===== src/rtl/ts_bus_sampler_if.sv =====
`default_nettype none
// ============================================================================
//  Module      : ts_bus_sampler_if
//  Description : Lane bus (drive enables + data) and the record stream
//                (valid/ready with drive/data/stamp payload) between the
//                tristate lane bus, the sampler and its consumer.
//  Revision    : 1.0 - initial release
// ============================================================================
interface ts_bus_sampler_if #(
    parameter int LANES   = 4,
    parameter int STAMP_W = 4
);
    logic [LANES-1:0]   drive;
    logic [LANES-1:0]   d;
    logic               rec_valid;
    logic               rec_ready;
    logic [LANES-1:0]   rec_drive;
    logic [LANES-1:0]   rec_data;
    logic [STAMP_W-1:0] rec_stamp;

    // Sampler side: reads the lanes, produces records.
    modport master (
        input  drive, d, rec_ready,
        output rec_valid, rec_drive, rec_data, rec_stamp
    );

    // Generator/consumer side: drives the lanes, drains records.
    modport slave (
        output drive, d, rec_ready,
        input  rec_valid, rec_drive, rec_data, rec_stamp
    );
endinterface
`default_nettype wire


===== src/rtl/ts_bus_sampler.sv =====
`default_nettype none
// ============================================================================
//  Module      : ts_bus_sampler
//  Description : Receive end of the tristate lane bus. Keeps a bus-keeper
//                image of every lane and queues one record per cycle in which
//                any lane is driven; records drain through valid/ready.
//                Optional feature macro TS_BUS_SAMPLER_STAMP_EN builds the
//                free-running cycle stamp and its FIFO field; without it
//                rec_stamp is tied to zero.
//  Revision    : 1.0 - initial release
// ============================================================================
module ts_bus_sampler #(
    parameter int LANES   = 4,
    parameter int DEPTH   = 8,
    parameter int STAMP_W = 4
) (
    input  logic                    clk,
    input  logic                    rst_n,
    ts_bus_sampler_if.master        bus,
    output logic [LANES-1:0]        keep,
    output logic [$clog2(DEPTH):0]  count,
    output logic                    overflow,
    input  logic                    clear
);
    localparam int                 c_ADDR_W = $clog2(DEPTH);
    localparam int                 c_CNT_W  = c_ADDR_W + 1;
    localparam logic [c_CNT_W-1:0] c_FULL   = c_CNT_W'(DEPTH);

    logic [LANES-1:0]    r_mem_drive [0:DEPTH-1];
    logic [LANES-1:0]    r_mem_data  [0:DEPTH-1];
    logic [c_ADDR_W-1:0] r_wr_ptr;
    logic [c_ADDR_W-1:0] r_rd_ptr;
    logic [c_CNT_W-1:0]  r_count;
    logic                r_overflow;
    logic [LANES-1:0]    r_keep;

    logic w_valid;
    logic w_push;
    logic w_pop;
    logic w_full;
    logic w_wr_en;
    logic w_drop;

    // A record exists whenever any lane is driven; a full FIFO only accepts
    // it if the head leaves in the same cycle, otherwise it is dropped.
    assign w_valid = (r_count != '0);
    assign w_push  = |bus.drive;
    assign w_pop   = w_valid & bus.rec_ready;
    assign w_full  = (r_count == c_FULL);
    assign w_wr_en = w_push & (~w_full | w_pop);
    assign w_drop  = w_push & w_full & ~w_pop;

    // Bus keeper: each lane remembers the last value driven onto it.
    always_ff @(posedge clk or negedge rst_n) begin
        if (!rst_n) begin
            r_keep <= '0;
        end else begin
            r_keep <= (r_keep & ~bus.drive) | (bus.d & bus.drive);
        end
    end

    // Record storage; contents are don't-care until covered by the count.
    always_ff @(posedge clk) begin
        if (w_wr_en) begin
            r_mem_drive[r_wr_ptr] <= bus.drive;
            r_mem_data[r_wr_ptr]  <= bus.d & bus.drive;
        end
    end

    // Pointers and occupancy; DEPTH is a power of two so pointers wrap freely.
    always_ff @(posedge clk or negedge rst_n) begin
        if (!rst_n) begin
            r_wr_ptr <= '0;
            r_rd_ptr <= '0;
            r_count  <= '0;
        end else begin
            if (w_wr_en) begin
                r_wr_ptr <= r_wr_ptr + c_ADDR_W'(1);
            end
            if (w_pop) begin
                r_rd_ptr <= r_rd_ptr + c_ADDR_W'(1);
            end
            case ({w_wr_en, w_pop})
                2'b10:   r_count <= r_count + c_CNT_W'(1);
                2'b01:   r_count <= r_count - c_CNT_W'(1);
                default: r_count <= r_count;
            endcase
        end
    end

    // Sticky drop flag; a drop in the same cycle as clear keeps it set.
    always_ff @(posedge clk or negedge rst_n) begin
        if (!rst_n) begin
            r_overflow <= 1'b0;
        end else if (w_drop) begin
            r_overflow <= 1'b1;
        end else if (clear) begin
            r_overflow <= 1'b0;
        end
    end

`ifdef TS_BUS_SAMPLER_STAMP_EN
    logic [STAMP_W-1:0] r_stamp;
    logic [STAMP_W-1:0] r_mem_stamp [0:DEPTH-1];

    // Free-running cycle stamp; a record takes the pre-increment value.
    always_ff @(posedge clk or negedge rst_n) begin
        if (!rst_n) begin
            r_stamp <= '0;
        end else begin
            r_stamp <= r_stamp + STAMP_W'(1);
        end
    end

    // Stamp field of the record storage, written alongside drive/data.
    always_ff @(posedge clk) begin
        if (w_wr_en) begin
            r_mem_stamp[r_wr_ptr] <= r_stamp;
        end
    end

    assign bus.rec_stamp = w_valid ? r_mem_stamp[r_rd_ptr] : '0;
`else
    assign bus.rec_stamp = '0;
`endif

    // Head record is presented straight from storage; zero when empty.
    assign bus.rec_valid = w_valid;
    assign bus.rec_drive = w_valid ? r_mem_drive[r_rd_ptr] : '0;
    assign bus.rec_data  = w_valid ? r_mem_data[r_rd_ptr]  : '0;

    assign keep     = r_keep;
    assign count    = r_count;
    assign overflow = r_overflow;

endmodule
`default_nettype wire

===== src/flat_wrapper.sv =====
// flat-port wrapper written by rule: the top's interface ports become plain ports
module ts_bus_sampler_flat 
#(
    parameter int LANES   = 4,
    parameter int DEPTH   = 8,
    parameter int STAMP_W = 4
)
  (clk, rst_n, keep, count, overflow, clear, bus_drive, bus_d, bus_rec_ready, bus_rec_valid, bus_rec_drive, bus_rec_data, bus_rec_stamp);
  ts_bus_sampler_if #(.LANES(LANES), .STAMP_W(STAMP_W)) bus_i ();
  input  logic clk;
  input  logic rst_n;
  output logic [LANES-1:0] keep;
  output logic [$clog2(DEPTH):0] count;
  output logic overflow;
  input  logic clear;
  input wire logic [$bits(bus_i.drive)-1:0] bus_drive;
  input wire logic [$bits(bus_i.d)-1:0] bus_d;
  input wire logic [$bits(bus_i.rec_ready)-1:0] bus_rec_ready;
  output wire logic [$bits(bus_i.rec_valid)-1:0] bus_rec_valid;
  output wire logic [$bits(bus_i.rec_drive)-1:0] bus_rec_drive;
  output wire logic [$bits(bus_i.rec_data)-1:0] bus_rec_data;
  output wire logic [$bits(bus_i.rec_stamp)-1:0] bus_rec_stamp;
  assign bus_i.drive = bus_drive;
  assign bus_i.d = bus_d;
  assign bus_i.rec_ready = bus_rec_ready;
  assign bus_rec_valid = bus_i.rec_valid;
  assign bus_rec_drive = bus_i.rec_drive;
  assign bus_rec_data = bus_i.rec_data;
  assign bus_rec_stamp = bus_i.rec_stamp;
  ts_bus_sampler #(.LANES(LANES), .DEPTH(DEPTH), .STAMP_W(STAMP_W)) u_core (.clk(clk), .rst_n(rst_n), .bus(bus_i), .keep(keep), .count(count), .overflow(overflow), .clear(clear));
endmodule

===== config.mk =====
export PLATFORM = asap7
export DESIGN_NAME = ts_bus_sampler_flat
export DESIGN_NICKNAME = d
export VERILOG_FILES = /design/src/rtl/ts_bus_sampler_if.sv /design/src/rtl/ts_bus_sampler.sv /design/src/flat_wrapper.sv
export SDC_FILE = /design/constraint.sdc
export NUM_CORES = 1
export LEC_CHECK = 0
export BUFFER_PORTS_ARGS = -buffer_cell BUFx2_ASAP7_75t_R
export CAP_MARGIN = 20
export CORE_MARGIN = 1
export CORE_UTILIZATION = 49
export CORNER = WC
export CTS_CLUSTER_DIAMETER = 25
export DETAILED_ROUTE_END_ITERATION = 6
export PLACE_DENSITY = 0.77
export REMOVE_ABC_BUFFERS = 1
export SYNTH_ARGS = -nofsm -noshare
export SYNTH_HDL_FRONTEND = slang
export SYNTH_SLANG_ARGS = --single-unit

===== constraint.sdc =====
# times in ps, capacitances in fF
create_clock -name clk -period 515 [get_ports clk]
set_input_delay 77.25 -clock clk [delete_from_list [all_inputs] [get_ports clk]]
set_output_delay 77.25 -clock clk [all_outputs]
set_load 2 [all_outputs]

==> results of run 1 <==
[stage by stage]
step | hold slack (ps) | instance area (sq um)
3_5_place_dp | 81.9 | 61.5
2_1_floorplan | 49.0 | 55.9
4_1_cts | 10.8 | 64.7
5_1_grt | 6.55 | 64.7
6_report | 10.9 | 64.7
3_3_place_gp | 81.1 | 61.5
[state kept, by name (all words and copies together) (netlist names)]
register / flops
u_core.r_mem_drive: 32
u_core.r_mem_data: 32
u_core.r_rd_ptr: 3
u_core.count: 4
u_core.overflow: 1
u_core.r_wr_ptr: 3
u_core.keep: 4
[final timing paths]
kind | start | to
worst max register to register | u_core.count[1] | u_core.count[2]
min in group clk | clear | u_core.overflow
worst min-delay path | rst_n | u_core.count[0]
worst min register to register | u_core.r_mem_data[6][2] | u_core.r_mem_data[6][2]
worst max-delay path | u_core.r_rd_ptr[0] | bus_rec_data[0]
max in group asynchronous | rst_n | u_core.keep[1]
[logic make-up after synthesis]
| kind of cell | share of synthesized area (%) |
|---|---|
| XOR/XNOR | 1.62 |
| buffers and inverters | 11.6 |
| adder cells (fa/ha/maj) | 0.344 |
| other | 0.147 |
| AO/OA/AOI/OAI | 22.5 |
| flip-flops | 41.0 |
| AND/OR/NAND/NOR | 22.8 |
[layer usage]
layer  routed length [um]  global-route usage [%]
M2                    460                    20.4
M3                    597                    18.4
M4                    135                    3.80
M5                     25                    1.80
M6                      0                       0
M7                      0                       0
[cell type report]
cell class / instances / area, sq um / share of cell area, %
Clock buffer: 15 / 1.40 / 2.16
Clock inverter: 1 / 0.0729 / 0.113
Inverter: 62 / 2.74 / 4.23
Multi-Input combinational cell: 278 / 28.1 / 43.4
Sequential cell: 79 / 24.3 / 37.6
Tap cell: 80 / 2.33 / 3.60
Tie cell: 19 / 0.831 / 1.28
Timing Repair Buffer: 52 / 4.90 / 7.57
[timing repair]
item,CTS,global route
pin swaps,4,1
hold buffers,2,0
hold endpoints to repair,16,0
endpoints found under the setup margin,8,8
resized for setup,29,1
setup buffers,3,0
gates cloned,4,0
[layout by cell type, fill, tap and decap left out, types with 3 or more instances in the layout]
master,instances
DFFHQNx1,64
INVx1,60
AND3x1,54
BUFx2,42
OA211x2,36
AO21x1,32
NAND2x1,30
AO21x2,28
NOR2x1,23
OR3x1,15
DFFASRHQNx1,15
TIEHIx1,15
AOI21x1,14
BUFx4,10
NAND2x2,8
OAI21x1,8
AND2x2,8
BUFx6f,8
XNOR2x2,6
TIELOx1,4
OA21x2,3
BUFx4f,3
[critical path: cells and delay by family, from the launching register on]
family / cells / cell delay, ps
AOI/OAI and AO/OA: 2 / 111
buffers and inverters: 3 / 102
DFF: 1 / 99
and+or+nand+nor: 2 / 57
[power groups by stage]
stage / clock, uW / sequential [uW] / combinational (uW)
2_1_floorplan: 0 / 328 / 319
3_3_place_gp: 0 / 311 / 410
3_5_place_dp: 0 / 312 / 414
4_1_cts: 81.7 / 307 / 452
5_1_grt: 86.3 / 311 / 474
6_report: 81.2 / 307 / 453
==> reports/results.ini, run 1 <==
[synthesis]
post-synth-top-count-cell=DFFHQNx1
postSynthCellCount=459
avgSynthCellArea_sq_um=0.129
synth_top_area_share_pct=31.5
synth_commonest_cells=64 x DFFHQNx1, 62 x INVx1, 54 x AND3x1, 36 x OA211x2
synth_area_leaders=DFFHQNx1 31%, DFFASRHQNx1 9.6%, AND3x1 8.0%, OA211x2 7.1%, AO21x2 4.8%
synth_cell_types=31
yosysWarningCount=1
synth_area_sq_um=59.3
ys.flop_type=DFFHQNx1
synth-seq-area-share_pct=41.0
synth_top_area_cell=DFFHQNx1
postSynth.asyncResetShare_pct=19.0
ys_ff_latch=79

[floorplan]
ioPinCount=34
die_w_um=13.0
die_h_um=13.0
num_rows=40
coreArea_sq_um=118
die_area_sq_um=169
start_util_pct=50.1

[pwr]
pwr-share-clk_pct=9.6
intPower_uw=529
power.switching_uw=312
max-vdd-ir-drop_mv=7.11
power.density_nw_per_um2=13000
pwr-share-seq_pct=36.5
comb_power_share_pct=53.9
p_sw_share_pct=37.0
power_uw=841
power_leakage_uw=0.685

[setup_path]
path_max_fanout=7
timing.critical_path.arrival_ps=467
ff2ff_setup_slack_ps=53
slowest_stage=DFFASRHQNx1
critPathRequiredTime_ps=438
startpoint_type=flop
worstPathCellList=BUFx6f, BUFx12f, NAND2x1, OA211x2, OR3x1, OA211x2, BUFx6f
cpPeakStageDelay_ps=99
crit_path_end_kind=output port
r2r_cells=7
crit_type=reg -> out

[routing]
wire_per_inst_um=2.08
antenna_left=0
detailedRoute.firstPassIterationCount=4
routed_via_density=6.96
drtIter0Drc=116
drc_errors=0
drt_wl_total_mm=1.22
num_vias=4079

[outcome]
status=complete, but fails checks
violations=negative setup slack

[clock_tree]
cts_made_buffers=9
htreeDepth=3
cts_sinks=79
cts_buffer_depth=2
clock_latency_ps=94
cts_tree=done
cts.clk_slew.worst_paths_ps=37
cts-root-buf=BUFx4

[timing]
grt_setup_unrepaired=true
clock_skew_ps=8.06
setup_ws_ps=-28.8
worstMarginPinSlew_ps=138
slew_viol_final=0
setup_violations=8
relSlewSlack_pct=56.9
max_freq_ghz=1.84
final.min_clock_period_ps=544
post-route-period-util_pct=106
final.setup.tns_ps=-198
finalHoldViolations=0

[global_routing]
grt_overflow_total=0
grt_pass1_vias=3785
grt_max_degree=31
grt_usage_pct=9.10
grt_pass1_wl_mm=1.91

[hold_path]
hp-class=in -> async

[placed_design]
port_buffers=29
place_ws_ps=49.4
dp_hpwl_um=829
dp_cells=561
gp_congestion=0.563

[final_layout]
drive_gt1_share_pct=32.4
num_antenna_cells=0
instances_no_fill=586
fin_util_pct=54.7
n_fill_cell=629
fin_nets=514
syn_to_final_growth_pct=9.14

[run]
drv_cap=0

Note: power is estimated with default switching activity, not from simulation.
==> run 2: changes to the inputs <==
--- a/config.mk
+++ b/config.mk
@@ -12,8 +12,7 @@
 export CORNER = WC
 export CTS_CLUSTER_DIAMETER = 25
 export DETAILED_ROUTE_END_ITERATION = 6
-export PLACE_DENSITY = 0.77
-export REMOVE_ABC_BUFFERS = 1
+export PLACE_DENSITY = 0.78
 export SYNTH_ARGS = -nofsm -noshare
 export SYNTH_HDL_FRONTEND = slang
 export SYNTH_SLANG_ARGS = --single-unit
==> reports/results.ini, run 2 (synthesis gave the netlist of run 1 again) <==
[outcome]
status=complete, but fails checks  ; unchanged
violations=negative setup slack  ; unchanged

[final_layout]
reg.largest.list=u_core.r_mem_data (32), u_core.r_mem_drive (32)  ; unchanged
n_fill_cell=565  ; was 629
syn_to_final_growth_pct=8.38  ; was 9.14%
final_common_cell=DFFHQNx1  ; unchanged
final_cell_mix=64 x DFFHQNx1, 60 x INVx1, 54 x AND3x1  ; unchanged
seqCellArea_sq_um=24.3  ; unchanged
multiInputGateArea_sq_um=28.0  ; was 28.1 sq um
fin_nets=513  ; was 514
num_antenna_cells=0  ; unchanged
drive_gt1_share_pct=31.7  ; was 32.4%
fin_util_pct=54.3  ; was 54.7%
finish.instance_area_sq_um=64.3  ; was 64.7 sq um

[timing]
setup_violations=8  ; unchanged
finalHoldViolations=0  ; unchanged
worstMarginPinSlew_ps=148  ; was 138 ps
post-route-period-util_pct=104  ; was 106%
relSlewSlack_pct=53.6  ; was 56.9%
max_freq_ghz=1.87  ; was 1.84 GHz
clock_skew_ps=6.65  ; was 8.06 ps
grt_setup_unrepaired=true  ; unchanged
slew_viol_final=0  ; unchanged
setup_ws_ps=-18.9  ; was -28.8 ps
final.setup.tns_ps=-128  ; was -198 ps
final.min_clock_period_ps=534  ; was 544 ps

[pwr]
comb_power_share_pct=52.3  ; was 53.9%
power.switching_uw=299  ; was 312 uW
pwr-share-clk_pct=10.7  ; was 9.6%
power_leakage_uw=0.676  ; was 0.685 uW
power_uw=824  ; was 841 uW
p_sw_share_pct=36.3  ; was 37.0%
intPower_uw=524  ; was 529 uW
pwr-share-seq_pct=37.0  ; was 36.5%
power.density_nw_per_um2=12800  ; was 13000 nW/um^2
max-vdd-ir-drop_mv=5.50  ; was 7.11 mV

[clock_tree]
cts_tree=done  ; unchanged
cts_made_buffers=9  ; unchanged
cts_buffer_depth=2  ; unchanged
cts-root-buf=BUFx4  ; unchanged
htreeDepth=3  ; unchanged
cts.clk_slew.worst_paths_ps=36  ; was 37 ps
clock_latency_ps=93  ; was 94 ps
cts_sinks=79  ; unchanged

[routing]
dr_wl_m4_um=96  ; was 135 um
detailedRoute.firstPassIterationCount=4  ; unchanged
antenna_left=0  ; unchanged
dr_wl_m3_um=547  ; was 597 um
drtIter0Drc=100  ; was 116
num_vias=4032  ; was 4079
drt-m2-wl_um=422  ; was 460 um
routed_via_density=6.89  ; was 6.96
drt_wl_total_mm=1.09  ; was 1.22 mm
dr.max_layer_used=M5  ; unchanged
drc_errors=0  ; unchanged
wire_per_inst_um=1.87  ; was 2.08 um

[placed_design]
dp_hpwl_um=788  ; was 829 um
gp_congestion=0.549  ; was 0.563
port_buffers=29  ; unchanged
detailed_place.area_sq_um=61.5  ; about the same

[hold_path]
hold_depth=3
hp-class=in -> reg  ; was in -> async

[setup_path]
r2r_cells=7  ; unchanged
crit_path_end_kind=output port  ; unchanged
crit_type=reg -> out  ; unchanged
startpoint_type=flop  ; unchanged
critPathRequiredTime_ps=438  ; about the same
path_max_fanout=16  ; was 7
timing.critical_path.arrival_ps=457  ; was 467 ps

[global_routing]
grt_usage_pct=8.23  ; was 9.10%
grt_pass1_wl_mm=1.77  ; was 1.91 mm
grt_max_degree=23  ; was 31
grt_pass1_vias=3728  ; was 3785
grt_overflow_total=0  ; unchanged

[floorplan]
die_area_sq_um=169  ; unchanged
start_util_pct=50.1  ; unchanged
coreArea_sq_um=118  ; unchanged
die_w_um=13.0  ; unchanged
die_h_um=13.0  ; unchanged
num_rows=40  ; unchanged
ioPinCount=34  ; unchanged

[run]
drv_cap=0  ; unchanged

[run 2: cell count changes in the layout (fill, tap and decap cells not counted), sizes merged]
cell | before | now
INV | 63 | 62
[run 2: cell type report]
| type | instances | share of cell area [%] |
|---|---|---|
| Multi-Input combinational cell | 278 | 43.5 |
| Sequential cell | 79 | 37.9 |
| Timing Repair Buffer | 51 | 6.85 |
| Inverter | 62 | 4.26 |
| Tap cell | 80 | 3.63 |
| Clock buffer | 16 | 2.56 |
| Tie cell | 19 | 1.29 |
[run 2: critical path: stages (launching register included)]
cell and delay (ps):
DFFASRHQNx1 104, BUFx6f 43, BUFx12f 34, NAND2x1 14
OA211x2 55, OR3x1 49, AND3x1 30, BUFx3 30
[run 2: per-layer routing]
metal / vias up / track usage (%)
M1: 1585 / -
M2: 2192 / 18.6
M3: 225 / 16.5
M4: 30 / 2.39
M5: 0 / 2.67
M6: 0 / 0
M7: - / 0
[run 2: timing repair]
item                                   4_1_cts  5_1_grt
setup endpoints to repair                    8        8
cloned                                       1        0
pin swaps                                    3        1
hold buffers                                 2        0
endpoints found under the hold margin       16        0
gates resized for setup                     21        2
setup buffers                                3        1
[run 2: power groups by stage]
stage	Sequential (uW)	Combinational, uW	Clock [uW]
floorplan	304	391	0
global placement	311	401	0
detailed placement	312	405	0
CTS	306	428	88.4
global route	309	451	92.9
finish	305	431	88.2
[run 2: path summary, 6_finish.rpt]
check | start | to | slack (ps)
worst max-delay path | u_core.r_rd_ptr[0] | bus_rec_drive[2] | -19
worst min-delay path | clear | u_core.overflow | 13
worst max register to register | u_core.count[0] | u_core.count[2] | 46
worst min register to register | u_core.r_mem_data[2][1] | u_core.r_mem_data[2][1] | 82
max in group asynchronous | rst_n | u_core.r_rd_ptr[1] | 465
min in group asynchronous | rst_n | u_core.keep[0] | 14
[run 2: metrics by stage]
step / instances / hold slack (ps) / worst slack (ps)
detailed placement: 562 / 81.9 / 37.0
global placement: 562 / 80.9 / 55.6
floorplan: 476 / 49.0 / 70.7
global route: 585 / 6.68 / -35.4
finish: 585 / 13.1 / -18.9
CTS: 584 / 9.46 / -23.9
==> run 3: changes to the inputs <==
--- a/config.mk
+++ b/config.mk
@@ -12,6 +12,7 @@
 export CORNER = WC
 export CTS_CLUSTER_DIAMETER = 25
 export DETAILED_ROUTE_END_ITERATION = 6
+export GPL_ROUTABILITY_DRIVEN = 0
 export PLACE_DENSITY = 0.78
 export SYNTH_ARGS = -nofsm -noshare
 export SYNTH_HDL_FRONTEND = slang
==> constraint.sdc (replaced) <==
# times in ps, capacitances in fF
create_clock -name clk -period 515 [get_ports clk]
set_input_delay 103 -clock clk [delete_from_list [all_inputs] [get_ports clk]]
set_output_delay 103 -clock clk [all_outputs]
set_load 2 [all_outputs]
==> reports/results.ini, run 3 (synthesis gave the netlist of run 1 again) <==
[outcome]
status=complete, but fails checks  ; unchanged
violations=negative setup slack  ; unchanged

[routing]
detailedRoute.firstPassIterationCount=4  ; unchanged
drt_wl_total_mm=1.13  ; was 1.09 mm
routed_via_density=6.90  ; was 6.89
num_vias=4089  ; was 4032
wire_per_inst_um=1.90  ; was 1.87 um
dr_wl_m4_um=101  ; was 96 um
drc_errors=0  ; unchanged
antenna_left=0  ; unchanged
drt-m2-wl_um=431  ; was 422 um
drtIter0Drc=83  ; was 100
dr_wl_m3_um=576  ; was 547 um

[clock_tree]
cts.clk_slew.worst_paths_ps=41  ; was 36 ps
cts_tree=done  ; unchanged
cts_sinks=79  ; unchanged
cts_made_buffers=9  ; unchanged
clock_latency_ps=94  ; was 93 ps
cts-root-buf=BUFx4  ; unchanged
htreeDepth=3  ; unchanged
cts_buffer_depth=2  ; unchanged

[final_layout]
finish.instance_area_sq_um=66.4  ; was 64.3 sq um
reg.largest.list=u_core.r_mem_data (32), u_core.r_mem_drive (32)  ; unchanged
final_cell_mix=64 x DFFHQNx1, 60 x INVx1, 54 x AND3x1  ; unchanged
syn_to_final_growth_pct=12.0  ; was 8.38%
num_antenna_cells=0  ; unchanged
fin_nets=521  ; was 513
drive_gt1_share_pct=34.3  ; was 31.7%
final_common_cell=DFFHQNx1  ; unchanged

[floorplan]
start_util_pct=50.1  ; unchanged
coreArea_sq_um=118  ; unchanged
ioPinCount=34  ; unchanged
die_h_um=13.0  ; unchanged
num_rows=40  ; unchanged
die_area_sq_um=169  ; unchanged
die_w_um=13.0  ; unchanged

[timing]
final.min_clock_period_ps=572  ; was 534 ps
max_freq_ghz=1.75  ; was 1.87 GHz
setup_violations=8  ; unchanged
grt_setup_unrepaired=true  ; unchanged
post-route-period-util_pct=111  ; was 104%
finalHoldViolations=0  ; unchanged
worstMarginPinSlew_ps=136  ; was 148 ps
clock_skew_ps=5.99  ; was 6.65 ps
relSlewSlack_pct=57.6  ; was 53.6%
hold_ws_ps=9.89  ; was 13.1 ps
slew_viol_final=0  ; unchanged
final.setup.tns_ps=-383  ; was -128 ps
setup_ws_ps=-56.9  ; was -18.9 ps

[setup_path]
startpoint_type=flop  ; unchanged
timing.critical_path.arrival_ps=469  ; was 457 ps
ff2ff_setup_slack_ps=30  ; was 46 ps
r2r_cells=7  ; unchanged
crit_type=reg -> out  ; unchanged
crit_path_end_kind=output port  ; unchanged
worstReg2RegStart=u_core.count[0]  ; unchanged
path_max_fanout=6  ; was 16
rr_endpoint=u_core.r_mem_drive[5][0]  ; was u_core.count[2]
critPathRequiredTime_ps=412  ; was 438 ps

[global_routing]
grt_pass1_wl_mm=1.81  ; was 1.77 mm
grt_pass1_vias=3757  ; was 3728
grt_usage_pct=8.48  ; was 8.23%
grt_max_degree=20  ; was 23
grt_overflow_total=0  ; unchanged

[placed_design]
place_ws_ps=30.2  ; was 37.0 ps
dp_hpwl_um=801  ; was 788 um
detailed_place.area_sq_um=61.6  ; was 61.5 sq um
port_buffers=29  ; unchanged

[hold_path]
hp-class=in -> async  ; was in -> reg

[pwr]
power.density_nw_per_um2=13200  ; was 12800 nW/um^2
max-vdd-ir-drop_mv=4.82  ; was 5.50 mV
power_leakage_uw=0.719  ; was 0.676 uW

[run]
drv_cap=0  ; unchanged

run 3: changes by cell type in the layout (fill, tap and decap cells not counted), moves of 3 or more:
cell     previous run  this run
BUFx12f             1         4
BUFx4f              3         0
INVx6               0         4
NAND2x1            32        25
NAND2x2             6        13
run 3: layout make-up:
type | instances | area [sq um]
timing repair buffer | 59 | 5.80
inverter | 62 | 2.74
clock inverter | 6 | 0.612
tie | 19 | 0.831
multi-input combinational | 278 | 28.4
tap | 80 | 2.33
sequential | 79 | 24.3
fill | 573 | 51.9
clock buffer | 10 | 1.36
run 3: through the flow:
step	power, uW	instances	util [%]
after global placement	715	562	52.0
final	878	593	56.1
after CTS	866	587	55.5
after global routing	906	593	56.1
after floorplan	695	476	-
after detailed placement	721	562	52.0
run 3: report_power, final:
group          internal, uW  leakage [uW]  switching, uW
sequential              259         0.226           46.6
clock                  46.0        0.0354           56.3
combinational           248         0.457            221
run 3: timing repair:
action | CTS | global route
pin swaps | 19 | 10
endpoints found under the hold margin | 0 | 0
endpoints found under the setup margin | 9 | 9
gates resized for setup | 36 | 5
setup buffers | 5 | 6
hold buffers | 0 | 0
cloned | 4 | 0
run 3: layer usage:
| layer | track usage (%) | vias to the layer above | share of wire (%) |
|---|---|---|---|
| M6 | 0 | 0 | 0 |
| M4 | 2.30 | 26 | 8.9 |
| M3 | 17.2 | 232 | 51 |
| M2 | 19.7 | 2230 | 38 |
| M7 | 0 | - | 0 |
| M1 | - | 1601 | - |
| M5 | 2.20 | 0 | 1.8 |
run 3: worst max path at each step:
| stage | cells past startpoint | to | startpoint | slack (ps) |
|---|---|---|---|---|
| 2_1_floorplan | 6 | bus_rec_data[2] | u_core.r_rd_ptr[0] | 45 |
| 3_3_place_gp | 7 | bus_rec_drive[3] | u_core.r_rd_ptr[0] | 34 |
| 3_5_place_dp | 7 | bus_rec_drive[2] | u_core.r_rd_ptr[0] | 30 |
| 4_1_cts | 6 | bus_rec_data[0] | u_core.r_rd_ptr[0] | -58 |
| 5_1_grt | 7 | bus_rec_data[2] | u_core.r_rd_ptr[0] | -69 |
| 6_report | 7 | bus_rec_data[1] | u_core.r_rd_ptr[0] | -57 |
run 3: worst max-delay path: stages, from the launching register on:
cell and delay, ps:
DFFASRHQNx1 100, BUFx3 39, BUFx6f 33, NAND2x2 12
OA211x2 54, OR3x1 44, OA211x2 60, BUFx6f 29
